==> config.mk <==
export PLATFORM = ihp-sg13g2
export DESIGN_NAME = instr_prefetch_queue_flat
export DESIGN_NICKNAME = d
export VERILOG_FILES = /design/src/rtl/instr_prefetch_queue_pkg.sv /design/src/rtl/instr_prefetch_queue_if.sv /design/src/rtl/instr_prefetch_queue_fifo.sv /design/src/rtl/instr_prefetch_queue.sv /design/src/flat_wrapper.sv
export SDC_FILE = /design/constraint.sdc
export NUM_CORES = 1
export LEC_CHECK = 0
export ABC_CLOCK_PERIOD_IN_PS = 1300
export BUFFER_PORTS_ARGS = -buffer_cell sg13g2_buf_4
export CAP_MARGIN = 0
export CORE_ASPECT_RATIO = 0.8
export CORE_UTILIZATION = 45
export CTS_BUF_LIST = sg13g2_buf_16
export CTS_CLUSTER_DIAMETER = 80
export CTS_CLUSTER_SIZE = 4
export DETAILED_ROUTE_END_ITERATION = 8
export PLACE_DENSITY = 0.64
export SLEW_MARGIN = 20
export SYNTH_ARGS = -nofsm -noshare
export SYNTH_HDL_FRONTEND = slang
export SYNTH_SLANG_ARGS = --single-unit
export TNS_END_PERCENT = 50
==> constraint.sdc <==
create_clock -name clk -period 1.3 [get_ports clk]
set_input_delay 0.195 -clock clk [delete_from_list [all_inputs] [get_ports clk]]
set_output_delay 0.195 -clock clk [all_outputs]
set_load 0.05 [all_outputs]
==> src/rtl/instr_prefetch_queue_pkg.sv <==
// Shared types and width helpers for the instruction prefetch queue.
package instr_prefetch_queue_pkg;

  localparam int unsigned IPQ_DEPTH   = 4;
  localparam int unsigned INSTR_BYTES = 4;

  typedef struct packed {
    logic [31:0] pc;
    logic [31:0] instr;
  } ipq_entry_t;

  function automatic int unsigned ptr_w(input int unsigned depth);
    return $clog2(depth);
  endfunction

  function automatic int unsigned cnt_w(input int unsigned depth);
    return $clog2(depth + 1);
  endfunction

  function automatic logic [31:0] word_align(input logic [31:0] addr);
    return {addr[31:2], 2'b00};
  endfunction

endpackage

==> src/rtl/instr_prefetch_queue_if.sv <==
// Fetch request, memory response, core output and redirect channels of the prefetch queue.
interface instr_prefetch_queue_if;

  logic        req_valid;
  logic        req_ready;
  logic [31:0] req_addr;
  logic        resp_valid;
  logic [31:0] resp_data;
  logic        out_valid;
  logic        out_ready;
  logic [31:0] out_pc;
  logic [31:0] out_instr;
  logic        redirect_valid;
  logic [31:0] redirect_pc;

  // Queue side.
  modport master (
    output req_valid, req_addr, out_valid, out_pc, out_instr,
    input  req_ready, resp_valid, resp_data, out_ready, redirect_valid, redirect_pc
  );

  // Memory / core side.
  modport slave (
    input  req_valid, req_addr, out_valid, out_pc, out_instr,
    output req_ready, resp_valid, resp_data, out_ready, redirect_valid, redirect_pc
  );

endinterface

==> src/rtl/instr_prefetch_queue_fifo.sv <==
// Synchronous FIFO of {pc, instr} entries with flush; head is read straight from storage.
module instr_prefetch_queue_fifo
  import instr_prefetch_queue_pkg::*;
#(
  parameter int unsigned DEPTH = IPQ_DEPTH
) (
  input  logic                      clk,
  input  logic                      rst,
  input  logic                      i_flush,
  input  logic                      i_push,
  input  ipq_entry_t                i_data,
  input  logic                      i_pop,
  output ipq_entry_t                o_data,
  output logic                      o_valid,
  output logic [cnt_w(DEPTH)-1:0]   o_occ
);

  localparam int unsigned PtrW = ptr_w(DEPTH);
  localparam int unsigned CntW = cnt_w(DEPTH);

  ipq_entry_t      r_mem [DEPTH];
  logic [PtrW-1:0] r_wr_ptr;
  logic [PtrW-1:0] r_rd_ptr;
  logic [CntW-1:0] r_cnt;
  logic            w_full;
  logic            w_pop;
  logic            w_wr_en;

  assign w_full  = (r_cnt == CntW'(DEPTH));
  assign w_pop   = i_pop && (r_cnt != '0);
  assign w_wr_en = i_push && !rst && !i_flush;

  always_ff @(posedge clk) begin
    if (rst || i_flush) begin
      r_wr_ptr <= '0;
      r_rd_ptr <= '0;
      r_cnt    <= '0;
    end else begin
      // Push into a full FIFO is only legal when the head leaves in the same cycle.
      assert (!(i_push && w_full && !w_pop));
      if (i_push) r_wr_ptr <= r_wr_ptr + PtrW'(1);
      if (w_pop)  r_rd_ptr <= r_rd_ptr + PtrW'(1);
      r_cnt <= r_cnt + CntW'(i_push) - CntW'(w_pop);
    end
  end

  always_ff @(posedge clk) begin
    if (w_wr_en) r_mem[r_wr_ptr] <= i_data;
  end

  assign o_data  = r_mem[r_rd_ptr];
  assign o_valid = (r_cnt != '0);
  assign o_occ   = r_cnt;

endmodule

==> src/rtl/instr_prefetch_queue.sv <==
// Sequential instruction prefetcher with redirect flush; optional counters under IPQ_STATS_EN.
module instr_prefetch_queue
  import instr_prefetch_queue_pkg::*;
#(
  parameter int unsigned DEPTH    = IPQ_DEPTH,
  parameter logic [31:0] RESET_PC = 32'h0000_0000
) (
  input  logic                   clk,
  input  logic                   rst,
  instr_prefetch_queue_if.master bus
`ifdef IPQ_STATS_EN
  ,
  output logic [15:0]            stat_flushes,
  output logic [15:0]            stat_dropped
`endif
);

  localparam int unsigned CntW   = cnt_w(DEPTH);
  localparam logic [CntW:0] DepthW = (CntW + 1)'(DEPTH);
  localparam logic [31:0] PcStep = 32'(INSTR_BYTES);

  logic [31:0]     r_fetch_pc;
  logic [31:0]     r_resp_pc;
  logic [CntW-1:0] r_live_cnt;
  logic [CntW-1:0] r_stale_cnt;

  logic [CntW-1:0] w_occ;
  logic [CntW:0]   w_fill;
  logic [CntW:0]   w_inflight;
  logic            w_fifo_valid;
  logic            w_req_fire;
  logic            w_resp_any;
  logic            w_resp_live;
  logic            w_resp_stale;
  logic            w_pop;
  logic [31:0]     w_target;
  ipq_entry_t      w_push_data;
  ipq_entry_t      w_head;

  // Two credits: FIFO space for live responses, and total outstanding memory requests.
  assign w_fill     = {1'b0, w_occ} + {1'b0, r_live_cnt};
  assign w_inflight = {1'b0, r_live_cnt} + {1'b0, r_stale_cnt};

  assign bus.req_valid = !rst && !bus.redirect_valid && (w_fill < DepthW) && (w_inflight < DepthW);
  assign bus.req_addr  = r_fetch_pc;
  assign w_req_fire    = bus.req_valid && bus.req_ready;

  assign w_resp_any   = bus.resp_valid && ((r_live_cnt != '0) || (r_stale_cnt != '0));
  assign w_resp_stale = bus.resp_valid && (r_stale_cnt != '0);
  assign w_resp_live  = w_resp_any && (r_stale_cnt == '0) && !bus.redirect_valid;

  assign w_target    = word_align(bus.redirect_pc);
  assign w_push_data = '{pc: r_resp_pc, instr: bus.resp_data};

  assign bus.out_valid = w_fifo_valid && !rst;
  assign bus.out_pc    = w_head.pc;
  assign bus.out_instr = w_head.instr;
  assign w_pop         = bus.out_valid && bus.out_ready;

  always_ff @(posedge clk) begin
    if (rst) begin
      r_fetch_pc  <= RESET_PC;
      r_resp_pc   <= RESET_PC;
      r_live_cnt  <= '0;
      r_stale_cnt <= '0;
    end else if (bus.redirect_valid) begin
      // Every outstanding request becomes stale; a same-cycle response retires one of them.
      r_fetch_pc  <= w_target;
      r_resp_pc   <= w_target;
      r_live_cnt  <= '0;
      r_stale_cnt <= r_stale_cnt + r_live_cnt - CntW'(w_resp_any);
    end else begin
      if (w_req_fire)  r_fetch_pc <= r_fetch_pc + PcStep;
      if (w_resp_live) r_resp_pc  <= r_resp_pc + PcStep;
      r_live_cnt  <= r_live_cnt + CntW'(w_req_fire) - CntW'(w_resp_live);
      r_stale_cnt <= r_stale_cnt - CntW'(w_resp_stale);
    end
  end

  instr_prefetch_queue_fifo #(
    .DEPTH (DEPTH)
  ) u_fifo (
    .clk     (clk),
    .rst     (rst),
    .i_flush (bus.redirect_valid),
    .i_push  (w_resp_live),
    .i_data  (w_push_data),
    .i_pop   (w_pop),
    .o_data  (w_head),
    .o_valid (w_fifo_valid),
    .o_occ   (w_occ)
  );

`ifdef IPQ_STATS_EN
  logic [15:0] r_flushes;
  logic [15:0] r_dropped;
  logic        w_drop;

  assign w_drop = bus.resp_valid && ((r_stale_cnt != '0) || bus.redirect_valid);

  always_ff @(posedge clk) begin
    if (rst) begin
      r_flushes <= '0;
      r_dropped <= '0;
    end else begin
      if (bus.redirect_valid && (r_flushes != 16'hFFFF)) r_flushes <= r_flushes + 16'd1;
      if (w_drop && (r_dropped != 16'hFFFF))             r_dropped <= r_dropped + 16'd1;
    end
  end

  assign stat_flushes = r_flushes;
  assign stat_dropped = r_dropped;
`endif

endmodule
==> src/flat_wrapper.sv <==
// flat-port wrapper written by rule: the top's interface ports become plain ports
module instr_prefetch_queue_flat import instr_prefetch_queue_pkg::*;
#(
  parameter int unsigned DEPTH    = IPQ_DEPTH,
  parameter logic [31:0] RESET_PC = 32'h0000_0000
)
  (clk, rst, bus_req_valid, bus_req_addr, bus_out_valid, bus_out_pc, bus_out_instr, bus_req_ready, bus_resp_valid, bus_resp_data, bus_out_ready, bus_redirect_valid, bus_redirect_pc);
  instr_prefetch_queue_if bus_i ();
  input  logic clk;
  input  logic rst;
  output wire logic [$bits(bus_i.req_valid)-1:0] bus_req_valid;
  output wire logic [$bits(bus_i.req_addr)-1:0] bus_req_addr;
  output wire logic [$bits(bus_i.out_valid)-1:0] bus_out_valid;
  output wire logic [$bits(bus_i.out_pc)-1:0] bus_out_pc;
  output wire logic [$bits(bus_i.out_instr)-1:0] bus_out_instr;
  input wire logic [$bits(bus_i.req_ready)-1:0] bus_req_ready;
  input wire logic [$bits(bus_i.resp_valid)-1:0] bus_resp_valid;
  input wire logic [$bits(bus_i.resp_data)-1:0] bus_resp_data;
  input wire logic [$bits(bus_i.out_ready)-1:0] bus_out_ready;
  input wire logic [$bits(bus_i.redirect_valid)-1:0] bus_redirect_valid;
  input wire logic [$bits(bus_i.redirect_pc)-1:0] bus_redirect_pc;
  assign bus_req_valid = bus_i.req_valid;
  assign bus_req_addr = bus_i.req_addr;
  assign bus_out_valid = bus_i.out_valid;
  assign bus_out_pc = bus_i.out_pc;
  assign bus_out_instr = bus_i.out_instr;
  assign bus_i.req_ready = bus_req_ready;
  assign bus_i.resp_valid = bus_resp_valid;
  assign bus_i.resp_data = bus_resp_data;
  assign bus_i.out_ready = bus_out_ready;
  assign bus_i.redirect_valid = bus_redirect_valid;
  assign bus_i.redirect_pc = bus_redirect_pc;
  instr_prefetch_queue #(.DEPTH(DEPTH), .RESET_PC(RESET_PC)) u_core (.clk(clk), .rst(rst), .bus(bus_i));
endmodule
==> ihp-sg13g2_excerpts/config.mk <==
# From ihp-sg13g2/config.mk (excerpt)
# The design's config.mk overrides what is set with ?=.
export DONT_USE_CELLS += \
sg13g2_lgcp_1 \
sg13g2_sighold \
sg13g2_slgcp_1 \
sg13g2_dfrbp_2
export CORE_MARGIN ?= 17.5
export PLACE_DENSITY ?= 0.65
export MIN_ROUTING_LAYER    ?= Metal2
export MAX_ROUTING_LAYER    ?= Metal5
==> ihp-sg13g2_excerpts/tech.lef <==
# From ihp-sg13g2/lef/sg13g2_tech.lef (excerpt)
LAYER Metal2
  TYPE ROUTING ;
  DIRECTION VERTICAL ;
  PITCH 0.48 ;
  WIDTH 0.20 ;
END Metal2
LAYER Metal3
  TYPE ROUTING ;
  DIRECTION HORIZONTAL ;
  PITCH 0.42 ;
  WIDTH 0.20 ;
END Metal3
LAYER Metal4
  TYPE ROUTING ;
  DIRECTION VERTICAL ;
  PITCH 0.48 ;
  WIDTH 0.20 ;
END Metal4
LAYER Metal5
  TYPE ROUTING ;
  DIRECTION HORIZONTAL ;
  PITCH 0.42 ;
  WIDTH 0.20 ;
END Metal5
# From ihp-sg13g2/lef/sg13g2_stdcell.lef (excerpt)
SITE CoreSite
  CLASS CORE ;
  SIZE 0.48 BY 3.78 ;
END CoreSite
==> ihp-sg13g2_excerpts/setRC.tcl <==
# From ihp-sg13g2/setRC.tcl (excerpt)
# kohm/um and pF/um, for estimates until the routed wires are extracted.
set_layer_rc -layer Metal2 -resistance 2.53519E-03 -capacitance 1.69121E-04
set_layer_rc -layer Metal3 -resistance 1.54329E-03 -capacitance 1.82832E-04
set_layer_rc -layer Metal4 -resistance 6.31424E-04 -capacitance 1.66454E-04
set_layer_rc -layer Metal5 -resistance 6.84051E-04 -capacitance 8.57431E-05
set_wire_rc -signal -resistance 2.07259E-03 -capacitance 1.73072E-04
set_wire_rc -clock -resistance 2.48603E-03 -capacitance 1.44812E-04
==> ihp-sg13g2_excerpts/cells.lib <==
/* An excerpt, not the whole library; the values are those that the flow read. Cells: for some kinds
   of gate, the type with the most total area after synthesis of the first run. It also covers part
   of the worst setup path after layout of the first run. Some of that path's arcs have their delay
   table, in full. The other tables are samples, cut to their first index points. Everything else is
   left out. */
/* ihp-sg13g2/lib/sg13g2_stdcell_typ_1p20V_25C.lib */
library (sg13g2_stdcell_typ_1p20V_25C) {
  delay_model : table_lookup;
  capacitive_load_unit (1,pf);
  leakage_power_unit : "1pW";
  time_unit : "1ns";
  voltage_unit : "1V";
  nom_temperature : 25;
  nom_voltage : 1.2;
  operating_conditions (sg13g2_stdcell_typ_1p20V_25C) {
    process : 1;
    temperature : 25;
    voltage : 1.2;
  }
  lu_table_template (TIMING_DELAY_7x7ds1) {
    variable_1 : input_net_transition;
    variable_2 : total_output_net_capacitance;
  }
  power_lut_template (passive_POWER_7x1ds1) {
    variable_1 : input_transition_time;
  }
  cell (sg13g2_a21oi_1) {
    area : 9.072;
    cell_leakage_power : 114.477;
    pin (Y) {
      direction : "output";
      function : "!((A1*A2)+B1)";
      max_capacitance : 0.3;
    }
    pin (A1) {
      direction : "input";
      capacitance : 0.00301392;
    }
    pin (A2) {
      direction : "input";
      capacitance : 0.00304949;
    }
    pin (B1) {
      direction : "input";
      capacitance : 0.00287829;
    }
  }
  cell (sg13g2_buf_1) {
    area : 7.2576;
    cell_leakage_power : 110.317;
    pin (X) {
      direction : "output";
      function : "A";
      max_capacitance : 0.3;
    }
    pin (A) {
      direction : "input";
      capacitance : 0.00226339;
    }
  }
  cell (sg13g2_dfrbpq_1) {
    area : 48.9888;
    cell_leakage_power : 510.516;
    pin (Q) {
      direction : "output";
      function : "IQ";
      max_capacitance : 0.3;
    }
    pin (CLK) {
      direction : "input";
      capacitance : 0.00276968;
      internal_power () {
        rise_power (passive_POWER_7x1ds1) {
          index_1 ("0.0186, 0.0966, 0.174");
          values ( \
            "0.0110468, 0.0106605, 0.0106869" \
          );
        }
      }
    }
    pin (D) {
      direction : "input";
      capacitance : 0.00141962;
    }
    pin (RESET_B) {
      direction : "input";
      capacitance : 0.00508666;
    }
    ff (IQ,IQN) {
      clear : "RESET_B'";
      clocked_on : "CLK";
      next_state : "D";
    }
  }
  cell (sg13g2_mux2_1) {
    area : 18.144;
    cell_leakage_power : 246.339;
    pin (X) {
      direction : "output";
      function : "(!S*A0)+(S*A1)";
      max_capacitance : 0.3;
    }
    pin (A0) {
      direction : "input";
      capacitance : 0.00278055;
    }
    pin (A1) {
      direction : "input";
      capacitance : 0.00288461;
    }
    pin (S) {
      direction : "input";
      capacitance : 0.00505031;
    }
  }
  cell (sg13g2_nand2_2) {
    area : 10.8864;
    pin (Y) {
      direction : "output";
      function : "!(A*B)";
      max_capacitance : 0.6;
      timing () {
        related_pin : "A";
        timing_sense : negative_unate;
        timing_type : combinational;
        cell_fall (TIMING_DELAY_7x7ds1) {
          index_1 ("0.0186, 0.0966, 0.174, 0.3294, 0.6408, 1.263, 2.5074");
          index_2 ("0.001, 0.0468, 0.078, 0.1296, 0.216, 0.36, 0.6");
          values ( \
            "0.027759, 0.128487, 0.194985, 0.3049, 0.488909, 0.795165, 1.30555", \
            "0.0486642, 0.169885, 0.237191, 0.347275, 0.531201, 0.837848, 1.34838", \
            "0.0604594, 0.205843, 0.277278, 0.388975, 0.572965, 0.879277, 1.39052", \
            "0.0763355, 0.262417, 0.345925, 0.467489, 0.655471, 0.962134, 1.4726", \
            "0.099341, 0.346731, 0.452737, 0.598365, 0.809961, 1.12933, 1.64114", \
            "0.131764, 0.467953, 0.607116, 0.796369, 1.05556, 1.42464, 1.97195", \
            "0.178595, 0.631576, 0.82412, 1.07624, 1.41814, 1.88283, 2.53313" \
          );
        }
      }
    }
    pin (A) {
      direction : "input";
      capacitance : 0.00559162;
    }
    pin (B) {
      direction : "input";
      capacitance : 0.00571313;
    }
  }
  cell (sg13g2_or4_1) {
    area : 14.5152;
    pin (X) {
      direction : "output";
      function : "(A+B+C+D)";
      max_capacitance : 0.3;
      timing () {
        related_pin : "D";
        timing_sense : positive_unate;
        timing_type : combinational;
        cell_fall (TIMING_DELAY_7x7ds1) {
          index_1 ("0.0186, 0.0966, 0.174, 0.3294, 0.6408, 1.263, 2.5074");
          index_2 ("0.001, 0.0234, 0.039, 0.0648, 0.108, 0.18, 0.3");
          values ( \
            "0.140717, 0.227439, 0.269335, 0.331066, 0.429531, 0.590212, 0.856676", \
            "0.166576, 0.253652, 0.295168, 0.357419, 0.455544, 0.61642, 0.883114", \
            "0.190548, 0.278023, 0.319844, 0.382225, 0.48088, 0.641735, 0.908405", \
            "0.228767, 0.317814, 0.359922, 0.422907, 0.522306, 0.683671, 0.950641", \
            "0.28448, 0.377771, 0.420189, 0.482628, 0.582711, 0.744735, 1.0125", \
            "0.356484, 0.462667, 0.506908, 0.571073, 0.669032, 0.830473, 1.09893", \
            "0.458188, 0.582065, 0.629707, 0.696459, 0.79715, 0.960207, 1.22607" \
          );
        }
      }
    }
    pin (A) {
      direction : "input";
      capacitance : 0.00258785;
    }
    pin (B) {
      direction : "input";
      capacitance : 0.00249715;
    }
    pin (C) {
      direction : "input";
      capacitance : 0.00246439;
    }
    pin (D) {
      direction : "input";
      capacitance : 0.00238229;
    }
  }
}
# == Use of the excerpt's cells after synthesis of the first run ==
# synth_cell_usage
cell_type,count,area_um2
dfrbpq_1,323,15823.4
mux2_1,249,4517.9
buf_1,78,566.1
a21oi_1,62,562.5
or4_1,2,29.0
types not in the excerpt (31),482,6498.5
total,1196,27997.4

# == Slew, load and delay along the final worst setup path of the first run ==
# With extracted wires. A load is pins plus wire; the timer also models wire resistance, so a delay can differ from the table's value at that load.
# layout_launch
path_type,register to register
launch_clock_arrival_ns,0.3160
# layout_arcs
cell_type,pins,edges,input_wire_delay_ns,in_slew_ns,output_load_pF,arc_delay_ns,t_out_ns
dfrbpq_2,CLK->Q,rise->fall,0.0000,0.0209,0.0314,0.2089,0.5248
buf_8,A->X,fall->fall,0.0006,0.0606,0.0102,0.0863,0.6118
o21ai_1,A1->Y,fall->rise,0.0001,0.0209,0.0101,0.1314,0.7433
buf_1,A->X,rise->rise,0.0001,0.1312,0.0071,0.1105,0.8538
nand2_2,A->Y,rise->fall,0.0001,0.0414,0.0081,0.0504,0.9042
buf_2,A->X,fall->fall,0.0000,0.0550,0.0147,0.0965,1.0007
or4_1,D->X,fall->fall,0.0001,0.0354,0.0249,0.2368,1.2376
buf_2,A->X,fall->fall,0.0004,0.1082,0.0187,0.1251,1.3632
nor4_2,D->Y,fall->rise,0.0002,0.0425,0.0062,0.1016,1.4650
xnor2_1,B->Y,rise->rise,0.0000,0.1251,0.0039,0.1172,1.5822
a21oi_1,A2->Y,rise->fall,0.0000,0.0782,0.0022,0.0713,1.6535
# layout_capture
arrival_ns,1.6535
t_required_ns,1.4930
slack_ns,-0.1606

==> results of run 1 <==
[area by class of cell]
type	count	area [sq um]	share of cell area, %
Clock buffer	113	5130	12.2
Clock inverter	9	49.0	0.117
Inverter	18	98.0	0.234
Multi-Input combinational cell	726	11200	26.8
Sequential cell	323	15900	37.8
Tie cell	327	2370	5.66
Timing Repair Buffer	449	7220	17.2
[what timing repair did]
| item | CTS | global route |
|---|---|---|
| endpoints found under the setup margin | 348 | 377 |
| pin swaps | 54 | 33 |
| gates resized for setup | 104 | 136 |
| setup buffers | 34 | 21 |
[per-stage QoR]
| step | total power, uW | TNS, ps | setup slack, ps |
|---|---|---|---|
| finish | 32800 | -15760 | -161 |
| global route | 33500 | -43820 | -244 |
| CTS | 32800 | -15970 | -141 |
| detailed placement | 15800 | -22710 | -173 |
| global placement | 15800 | -27050 | -172 |
| floorplan | 15100 | -4620 | -170 |
[layout by cell type, fill, tap and decap left out, types with 12 or more instances in the layout]
master      n
dfrbpq_1  308
buf_1     147
mux4_1     62
inv_1      27
nand2_1    30
tiehi     323
buf_16    158
xor2_1     26
nor3_2     14
buf_4     156
buf_2      37
nand4_1    19
nor2_1     40
buf_8      64
dfrbpq_2   15
o21ai_1    51
and2_1     17
a22oi_1    17
nand3_1    29
xnor2_1    21
a21oi_1    58
nand2_2    13
nor3_1     12
mux2_1    249
[routing by layer]
metal	vias to the layer above	GRT usage [%]
Metal4	2	0.0267
Metal3	180	15.2
Metal2	5017	21.5
Metal5	-	0
Metal1	5840	-
[sequential cells by signal, summed over array words and instances (netlist names), named ones only]
name / count
u_core.u_fifo.r_mem: 248
u_core.bus.req_addr: 30
u_core.r_resp_pc: 30
u_core.r_live_cnt: 3
u_core.r_stale_cnt: 3
u_core.u_fifo.o_occ: 3
u_core.u_fifo.r_rd_ptr: 2
u_core.u_fifo.r_wr_ptr: 2
[worst max-delay path: cells and delay by family (launching register included)]
kind	cells	cell delay [ps]
flip-flops	1	210
XOR/XNOR	1	120
AND/OR/NAND/NOR	3	390
AO/OA/AOI/OAI	2	200
buffers and inverters	4	430
[synthesized netlist by cell type (9+ instances only)]
library cell	instances	share of area, %
dfrbpq_1	323	57
mux2_1	249	16
buf_1	78	2.0
a21oi_1	62	2.0
mux4_1	62	8.4
o21ai_1	51	1.7
nor2_1	49	1.3
nand2_1	43	1.1
buf_2	37	1.2
nand3_1	29	0.94
xor2_1	26	1.3
nor3_1	25	0.81
xnor2_1	21	1.1
nand4_1	19	0.74
and2_1	18	0.58
inv_1	18	0.35
a22oi_1	17	0.66
buf_4	10	0.52
nor2b_1	9	0.29
[cell families (layout without fill, tap and decap cells)]
kind of cell | Yosys count | count (layout) | share of synthesized area (%)
AO/OA/AOI/OAI | 137 | 137 | 4.66
XOR/XNOR | 47 | 47 | 2.44
buffers and inverters | 145 | 589 | 4.26
flip-flops | 323 | 323 | 56.5
multiplexers | 311 | 311 | 24.6
other | 2 | 327 | 0.0518
AND/OR/NAND/NOR | 231 | 231 | 7.50
[power by group through the flow]
stage / Combinational, uW / Clock [uW] / Sequential, uW
finish: 1820 / 17000 / 14000
global route: 1950 / 17500 / 14000
CTS: 1770 / 17000 / 14000
detailed placement: 1700 / 0 / 14100
global placement: 1680 / 0 / 14100
floorplan: 966 / 0 / 14100
[worst paths after layout]
kind                              start                          to  slack [ps]  cells past startpoint
min                 bus_redirect_pc[31]        u_core.r_resp_pc[31]          60                      3
max reg2reg       u_core.r_stale_cnt[1]     u_core.bus.req_addr[16]        -160                     10
max               u_core.r_stale_cnt[1]     u_core.bus.req_addr[16]        -160                     10
min reg2reg  u_core.u_fifo.r_mem[3][42]  u_core.u_fifo.r_mem[3][42]         290                      2
==> run_results.csv, run 1 <==
group,metric,value,unit
synth,ys_warn_count,1,
routing,metal3_wirelength,26.0,mm
routing,wl,57.4,mm
grt,grt_max_degree,17,
sta,drv_fanout,1,
setup_path,critPathKind,"reg -> reg",
layout,drive_gt1_share,24.5,%
routing,initialDrtViolationCount,572,
floorplanning,die_h,258,microns
floorplanning,rows,58,
setup_path,path_cells,"buf_8, o21ai_1, buf_1, nand2_2, buf_2, or4_1, buf_2, nor4_2, xnor2_1, a21oi_1",
grt,grtUsageTotal,9.03,%
place,place_area,34000,sq um
floorplanning,dieArea,81000,sq um
sta,min_period,1460,ps
grt,grt_pass1_vias,11900,
sta,finClkSkew,10.4,ps
layout,syn_to_final_growth,49.8,%
sta,fin_crit_sh,112,%
layout,utilization,68.7,%
setup_path,crit_path_start_kind,"register",
power_and_ir_drop,pwr-share-seq,42.7,%
layout,fin_area,41900,sq um
place,portBuffers,161,
hold_path,hp-class,"in -> reg",
setup_path,critPathRequiredTime,1490,ps
place,dpl.cell_count,1790,
job,maxCapViolations,0,
cts,cts_made_buffers,98,
cts,cts-root-buf,"buf_16",
grt,grt_antenna_before_repair,0,
synth,ys_types,36,
sta,worst_pin_slew,287,ps
sta,layout_setup_ws,-161,ps
synth,ys.flop_type,"dfrbpq_1",
synth,synthCells,1196,
routing,vias,11000,
routing,via_per_inst,5.62,
floorplanning,io_pins,168,
synth,synth.avg_cell_area,23.4,sq um
setup_path,end_kind,"register",
sta,setup_viol,302,
setup_path,crit_slowest_cell,"or4_1",
synth,ys_ff_latch,323,
sta,relSlewSlack,88.6,%
power_and_ir_drop,p_leak,1.63,uW
synth,seq_area_frac_synth,56.5,%
floorplanning,coreArea,61000,sq um
cts,cts_hold_buf,0,
routing,drc,0,
cts,path_clk_slew,20,ps
cts,clock-sinks,323,
layout,diodes,0,
synth,synth_area,28000,sq um
routing,metal2_length,30.4,mm
grt,grt_pass1_wl,85.3,mm
setup_path,path_max_fanout,3,
cts,clk_path_buf_depth,3,
cts,cts_max_level,4,
setup_path,crit_path_frequent_cell,"buf_2",
floorplanning,die_w,314,microns
layout,fin_nets,2013,
power_and_ir_drop,clkPwrFrac,51.7,%
layout,final.fill_count,2545,
sta,slew_violations,0,
floorplanning,initial_core_util,45.9,%
power_and_ir_drop,switching_power,5530,uW
place,gp_congestion,0.556,
cts,cts_tree,"built",
grt,grt_overflow,0,
power_and_ir_drop,p_int,27200,uW
sta,whs,61.0,ps
setup_path,critPathArrivalTime,1650,ps
layout,final_cells,1965,
outcome,failed_checks,"max-fanout violations, negative setup slack",
routing,top_layer,"Metal5",
sta,hold_viol,0,
power_and_ir_drop,p_per_area,782,nW/um^2
place,dp_hpwl,41.0,mm
power_and_ir_drop,peakVddDrop,8.09,mV
routing,wire_per_inst,29.2,microns
routing,firstDrtPassIters,4,
power_and_ir_drop,swShare,16.9,%
setup_path,critPathMaxStageDelay,240,ps
routing,wl_metal4,1.02,mm
power_and_ir_drop,combPwrFrac,5.5,%
sta,max_freq,0.685,GHz
routing,ant_nets,0,
sta,rsz0062_at_grt,"true",
floorplanning,num_tap_cells,0,
outcome,status,"finished, violations left",
cts,clk_latency,320,ps
Note: power is estimated with default switching activity, not from simulation.
==> run 2, diff against run 1 <==
--- a/config.mk
+++ b/config.mk
@@ -14,7 +14,7 @@
 export CTS_CLUSTER_DIAMETER = 80
 export CTS_CLUSTER_SIZE = 4
 export DETAILED_ROUTE_END_ITERATION = 8
-export PLACE_DENSITY = 0.64
+export PLACE_DENSITY = 0.68
 export SLEW_MARGIN = 20
 export SYNTH_ARGS = -nofsm -noshare
 export SYNTH_HDL_FRONTEND = slang
==> run_results.csv, run 2 (same netlist as run 1, synthesis figures left out) <==
group,metric,value,unit
floorplanning,initial_core_util,45.9,%
routing,wire_per_inst,28.4,microns
grt,grt_max_degree,17,
setup_path,critPathMaxStageDelay,210,ps
cts,clk_latency,320,ps
floorplanning,coreArea,61000,sq um
sta,layout_setup_ws,-120,ps
place,place_area,34400,sq um
routing,wl,55.8,mm
routing,firstDrtPassIters,4,
routing,metal2_length,29.5,mm
sta,rsz0062_at_grt,"true",
place,portBuffers,161,
setup_path,critPathKind,"reg -> reg",
layout,drive_gt1_share,24.1,%
power_and_ir_drop,p_leak,1.67,uW
sta,slew_violations,0,
routing,drc,0,
setup_path,reg2reg_slack,-120,ps
cts,cts_hold_buf,0,
setup_path,worstReg2RegEnd,"u_core.r_resp_pc[30]",
sta,max_freq,0.704,GHz
place,dpl.cell_count,1807,
setup_path,critPathRequiredTime,1490,ps
grt,grtUsageTotal,8.99,%
floorplanning,die_w,314,microns
routing,via_per_inst,5.52,
place,dp_hpwl,41.2,mm
layout,fin_area,41000,sq um
setup_path,path_cells,"buf_2, nor2_2, nand4_1, buf_4, nor4_2, buf_2, nand4_1, xor2_1, a21oi_1",
sta,setup_tns,-15110,ps
setup_path,cp.depth,9,
hold_path,hp-class,"in -> reg",
sta,drv_fanout,1,
setup_path,critPathArrivalTime,1610,ps
grt,grt_overflow,0,
routing,metal3_wirelength,25.5,mm
sta,fin_crit_sh,109,%
grt,grt_antenna_before_repair,0,
layout,layout_commonest_cell,"tiehi",
layout,final_cells,1965,
sta,hold_viol,0,
routing,wl_metal4,759,microns
layout,top_register,"u_core.u_fifo.r_mem",
routing,ant_nets,0,
sta,finClkSkew,7.68,ps
layout,largest_register_ffs,248,
grt,grt_pass1_wl,85.0,mm
job,maxCapViolations,0,
power_and_ir_drop,peakVddDrop,13.1,mV
setup_path,startpoint,"u_core.r_stale_cnt[1]",
cts,path_clk_slew,20,ps
setup_path,end_kind,"register",
power_and_ir_drop,p_per_area,797,nW/um^2
outcome,status,"finished, violations left",
setup_path,cpLargestDelayFamily,"simple AND/OR/NAND/NOR gates",
sta,setup_viol,292,
hold_path,hold_depth,3,
setup_path,path_max_fanout,6,
cts,clk_path_buf_depth,3,
setup_path,crit_path_start_kind,"register",
setup_path,crit_buf_inv,3,
sta,worst_pin_slew,229,ps
cts,clock-sinks,323,
setup_path,crit_slowest_cell,"dfrbpq_2",
floorplanning,rows,58,
cts,cts_max_level,4,
sta,min_period,1420,ps
floorplanning,num_tap_cells,0,
place,gp_congestion,0.562,
layout,diodes,0,
sta,relSlewSlack,90.9,%
setup_path,cp-endpoint,"u_core.r_resp_pc[30]",
outcome,failed_checks,"max-fanout violations, negative setup slack",
cts,cts_tree,"built",
floorplanning,die_h,258,microns
setup_path,worst_r2r_path_depth,9,
floorplanning,dieArea,81000,sq um
floorplanning,io_pins,168,
routing,initialDrtViolationCount,533,
cts,cts-root-buf,"buf_16",
layout,final_cell_mix,"tiehi, dfrbpq_1, mux2_1",
layout,syn_to_final_growth,46.6,%
power_and_ir_drop,finalPower,32700,uW
setup_path,crit-reg2reg-launch,"u_core.r_stale_cnt[1]",
layout,fin_nets,2013,
cts,cts_made_buffers,98,
routing,vias,10900,
grt,grt_pass1_vias,11900,
==> run 2: cell type report <==
type / instances / area [sq um]
Sequential cell: 323 / 15900
Clock inverter: 9 / 49.0
Multi-Input combinational cell: 726 / 11200
Clock buffer: 113 / 5130
Fill cell: 2576 / 20000
Timing Repair Buffer: 449 / 6330
Inverter: 18 / 98.0
Tie cell: 327 / 2370
==> run 2: worst min path at each step <==
stage | from | to | slack [ps]
after detailed placement | u_core.u_fifo.r_mem[3][42] | u_core.u_fifo.r_mem[3][42] | 280
after floorplan | u_core.u_fifo.r_mem[3][42] | u_core.u_fifo.r_mem[3][42] | 260
after global placement | u_core.u_fifo.r_mem[3][42] | u_core.u_fifo.r_mem[3][42] | 280
after CTS | bus_resp_data[18] | u_core.u_fifo.r_mem[2][18] | 20
final | bus_redirect_pc[9] | u_core.r_resp_pc[9] | 70
after global routing | bus_resp_data[18] | u_core.u_fifo.r_mem[2][18] | 20
==> run 2: stage by stage <==
stage               utilization (%)  setup WS [ps]  hold WS, ps
finish                         67.2           -120         74.2
global route                   67.2           -191         23.3
CTS                            65.9           -143         21.2
detailed placement             56.3           -213          281
global placement               56.3           -200          276
floorplan                         -           -170          262
==> run 2: power breakdown <==
part	switching, uW	internal, uW	total [uW]
logic	1030	765	1790
clock network	4330	12600	16900
registers	116	13900	14000
==> run 2: repair_timing <==
action,CTS,global route
setup buffers,12,29
pin swaps,21,55
setup endpoints to repair,363,368
resized for setup,85,78
==> run 2: layer usage <==
metal   vias to the layer above  part of all wire [%]  global-route usage (%)
Metal5                        -                     0                       0
Metal4                        0                   1.4                       0
Metal3                      124                    46                    15.0
Metal2                     4895                    53                    21.5
Metal1                     5831                     -                       -
==> run 2: worst reg2reg max path: stages (launching register included) <==
cell	delay, ps
dfrbpq_2	210
buf_2	90
nor2_2	80
nand4_1	170
buf_4	130
nor4_2	130
buf_2	150
nand4_1	120
xor2_1	130
a21oi_1	80
==> run 3, diff against run 2 <==
--- a/config.mk
+++ b/config.mk
@@ -9,12 +9,12 @@
 export BUFFER_PORTS_ARGS = -buffer_cell sg13g2_buf_4
 export CAP_MARGIN = 0
 export CORE_ASPECT_RATIO = 0.8
-export CORE_UTILIZATION = 45
+export CORE_UTILIZATION = 53
 export CTS_BUF_LIST = sg13g2_buf_16
 export CTS_CLUSTER_DIAMETER = 80
 export CTS_CLUSTER_SIZE = 4
 export DETAILED_ROUTE_END_ITERATION = 8
-export PLACE_DENSITY = 0.68
+export PLACE_DENSITY = 0.78
 export SLEW_MARGIN = 20
 export SYNTH_ARGS = -nofsm -noshare
 export SYNTH_HDL_FRONTEND = slang
==> run_results.csv, run 3 (same netlist as run 1, synthesis figures left out) <==
group,metric,value,unit
layout,top_register,"u_core.u_fifo.r_mem",
floorplanning,initial_core_util,53.5,%
floorplanning,coreArea,52300,sq um
layout,drive_gt1_share,24.9,%
layout,final_cells,1951,
cts,cts_made_buffers,98,
setup_path,reg2reg_slack,-190,ps
hold_path,hp-class,"in -> reg",
sta,slew_violations,0,
sta,layout_setup_ws,-194,ps
place,portBuffers,161,
layout,regArea,15800,sq um
sta,finClkSkew,12.6,ps
layout,syn_to_final_growth,49.5,%
floorplanning,io_pins,168,
sta,fin_crit_sh,115,%
power_and_ir_drop,p_per_area,784,nW/um^2
floorplanning,num_tap_cells,0,
cts,cts_max_level,4,
layout,final.fill_count,1627,
routing,vias,11600,
setup_path,crit_path_start_kind,"register",
grt,grt_max_degree,17,
cts,cts-root-buf,"buf_16",
cts,clk_path_buf_depth,3,
setup_path,path_cells,"buf_8, buf_1, nand3_1, o21ai_1, buf_1, nor4_2, buf_8, nand4_1, xor2_1, a21oi_1",
routing,ant_nets,0,
grt,grt_pass1_wl,89.1,mm
cts,path_clk_slew,20,ps
floorplanning,rows,54,
routing,firstDrtPassIters,4,
grt,grtUsageTotal,10.8,%
cts,clk_latency,320,ps
sta,min_period,1490,ps
layout,fin_area,41900,sq um
cts,cts_tree,"built",
floorplanning,die_w,292,microns
setup_path,crit_buf_inv,4,
outcome,failed_checks,"max-fanout violations, negative setup slack",
routing,via_per_inst,5.96,
sta,relSlewSlack,89.6,%
floorplanning,die_h,241,microns
sta,max_freq,0.669,GHz
sta,worst_pin_slew,260,ps
routing,wire_per_inst,31.7,microns
place,dp_hpwl,41.2,mm
layout,diodes,0,
place,gp_congestion,0.576,
outcome,status,"finished, violations left",
setup_path,path_max_fanout,7,
setup_path,critPathKind,"reg -> reg",
setup_path,critPathMaxStageDelay,200,ps
routing,initialDrtViolationCount,567,
setup_path,cpLargestDelayFamily,"buffers and inverters",
place,dpl.cell_count,1780,
grt,grt_antenna_before_repair,0,
power_and_ir_drop,p_leak,1.14,uW
cts,cts_hold_buf,0,
layout,layout_commonest_cell,"tiehi",
routing,drc,0,
job,maxCapViolations,0,
place,place_area,34000,sq um
floorplanning,dieArea,70200,sq um
layout,multi_input_area,11200,sq um
layout,final_cell_mix,"tiehi, dfrbpq_1, mux2_1",
sta,drv_fanout,1,
cts,clock-sinks,323,
grt,grt_overflow,0,
setup_path,critPathRequiredTime,1490,ps
sta,rsz0062_at_grt,"true",
routing,wl,61.9,mm
layout,fin_nets,2000,
setup_path,end_kind,"register",
grt,grt_pass1_vias,12200,
layout,largest_register_ffs,248,
power_and_ir_drop,peakVddDrop,11.8,mV
sta,setup_viol,285,
sta,hold_viol,0,
place,pre_cts_ws,-256,ps
setup_path,critPathArrivalTime,1690,ps
setup_path,crit_slowest_cell,"dfrbpq_2",
[run 3: through the flow]
stage | hold slack (ps) | TNS [ps] | total power [uW] | utilization [%]
after floorplan | 262 | -4620 | 15100 | -
after global placement | 275 | -38400 | 15800 | 65.0
after detailed placement | 287 | -39970 | 15800 | 65.0
after CTS | 24.7 | -5360 | 32700 | 77.0
after global routing | 9.94 | -37090 | 33500 | 80.0
final | 56.1 | -13050 | 32800 | 80.0
[run 3: worst paths after layout]
kind                              startpoint                         end  cells after the start
setup / recovery        u_core.r_live_cnt[0]     u_core.bus.req_addr[15]                     10
hold reg to reg   u_core.u_fifo.r_mem[3][42]  u_core.u_fifo.r_mem[3][42]                      2
setup reg to reg        u_core.r_live_cnt[0]     u_core.bus.req_addr[15]                     10
hold / removal            bus_redirect_pc[9]         u_core.r_resp_pc[9]                      3
[run 3: report_power, final]
part | internal, uW | switching, uW | total (uW)
clock | 12600 | 4350 | 16900
sequential | 13900 | 130 | 14000
combinational | 802 | 1070 | 1870
total | 27300 | 5560 | 32800
[run 3: tightest hold or removal path: cells and delay by family]
kind | cells | cell delay (ps)
compound gates | 1 | 50
simple gates | 1 | 40
buf+inv | 1 | 60
[run 3: timing repair]
item                       in CTS  in global routing
setup endpoints to repair     352                366
pin swaps                      26                 66
setup buffers                  24                 29
gates resized for setup       106                136
[run 3: per-layer routing]
| layer | vias to the layer above | part of all wire, % | track usage [%] | routed length, microns |
|---|---|---|---|---|
| Metal1 | 5812 | - | - | - |
| Metal2 | 5472 | 54 | 26.7 | 33700 |
| Metal3 | 347 | 42 | 17.2 | 26100 |
| Metal4 | 0 | 3.5 | 0.250 | 2140 |
| Metal5 | - | 0 | 0 | 0 |
[run 3: final cells by class]
cell class              count  share of cell area, %
flip-flops and latches    323                   37.8
multi-input cells         726                   26.8
repair buffers            436                   17.1
clock buffers             113                   12.2
tie cells                 327                   5.67
inverters                  18                  0.234
clock inverters             8                  0.104
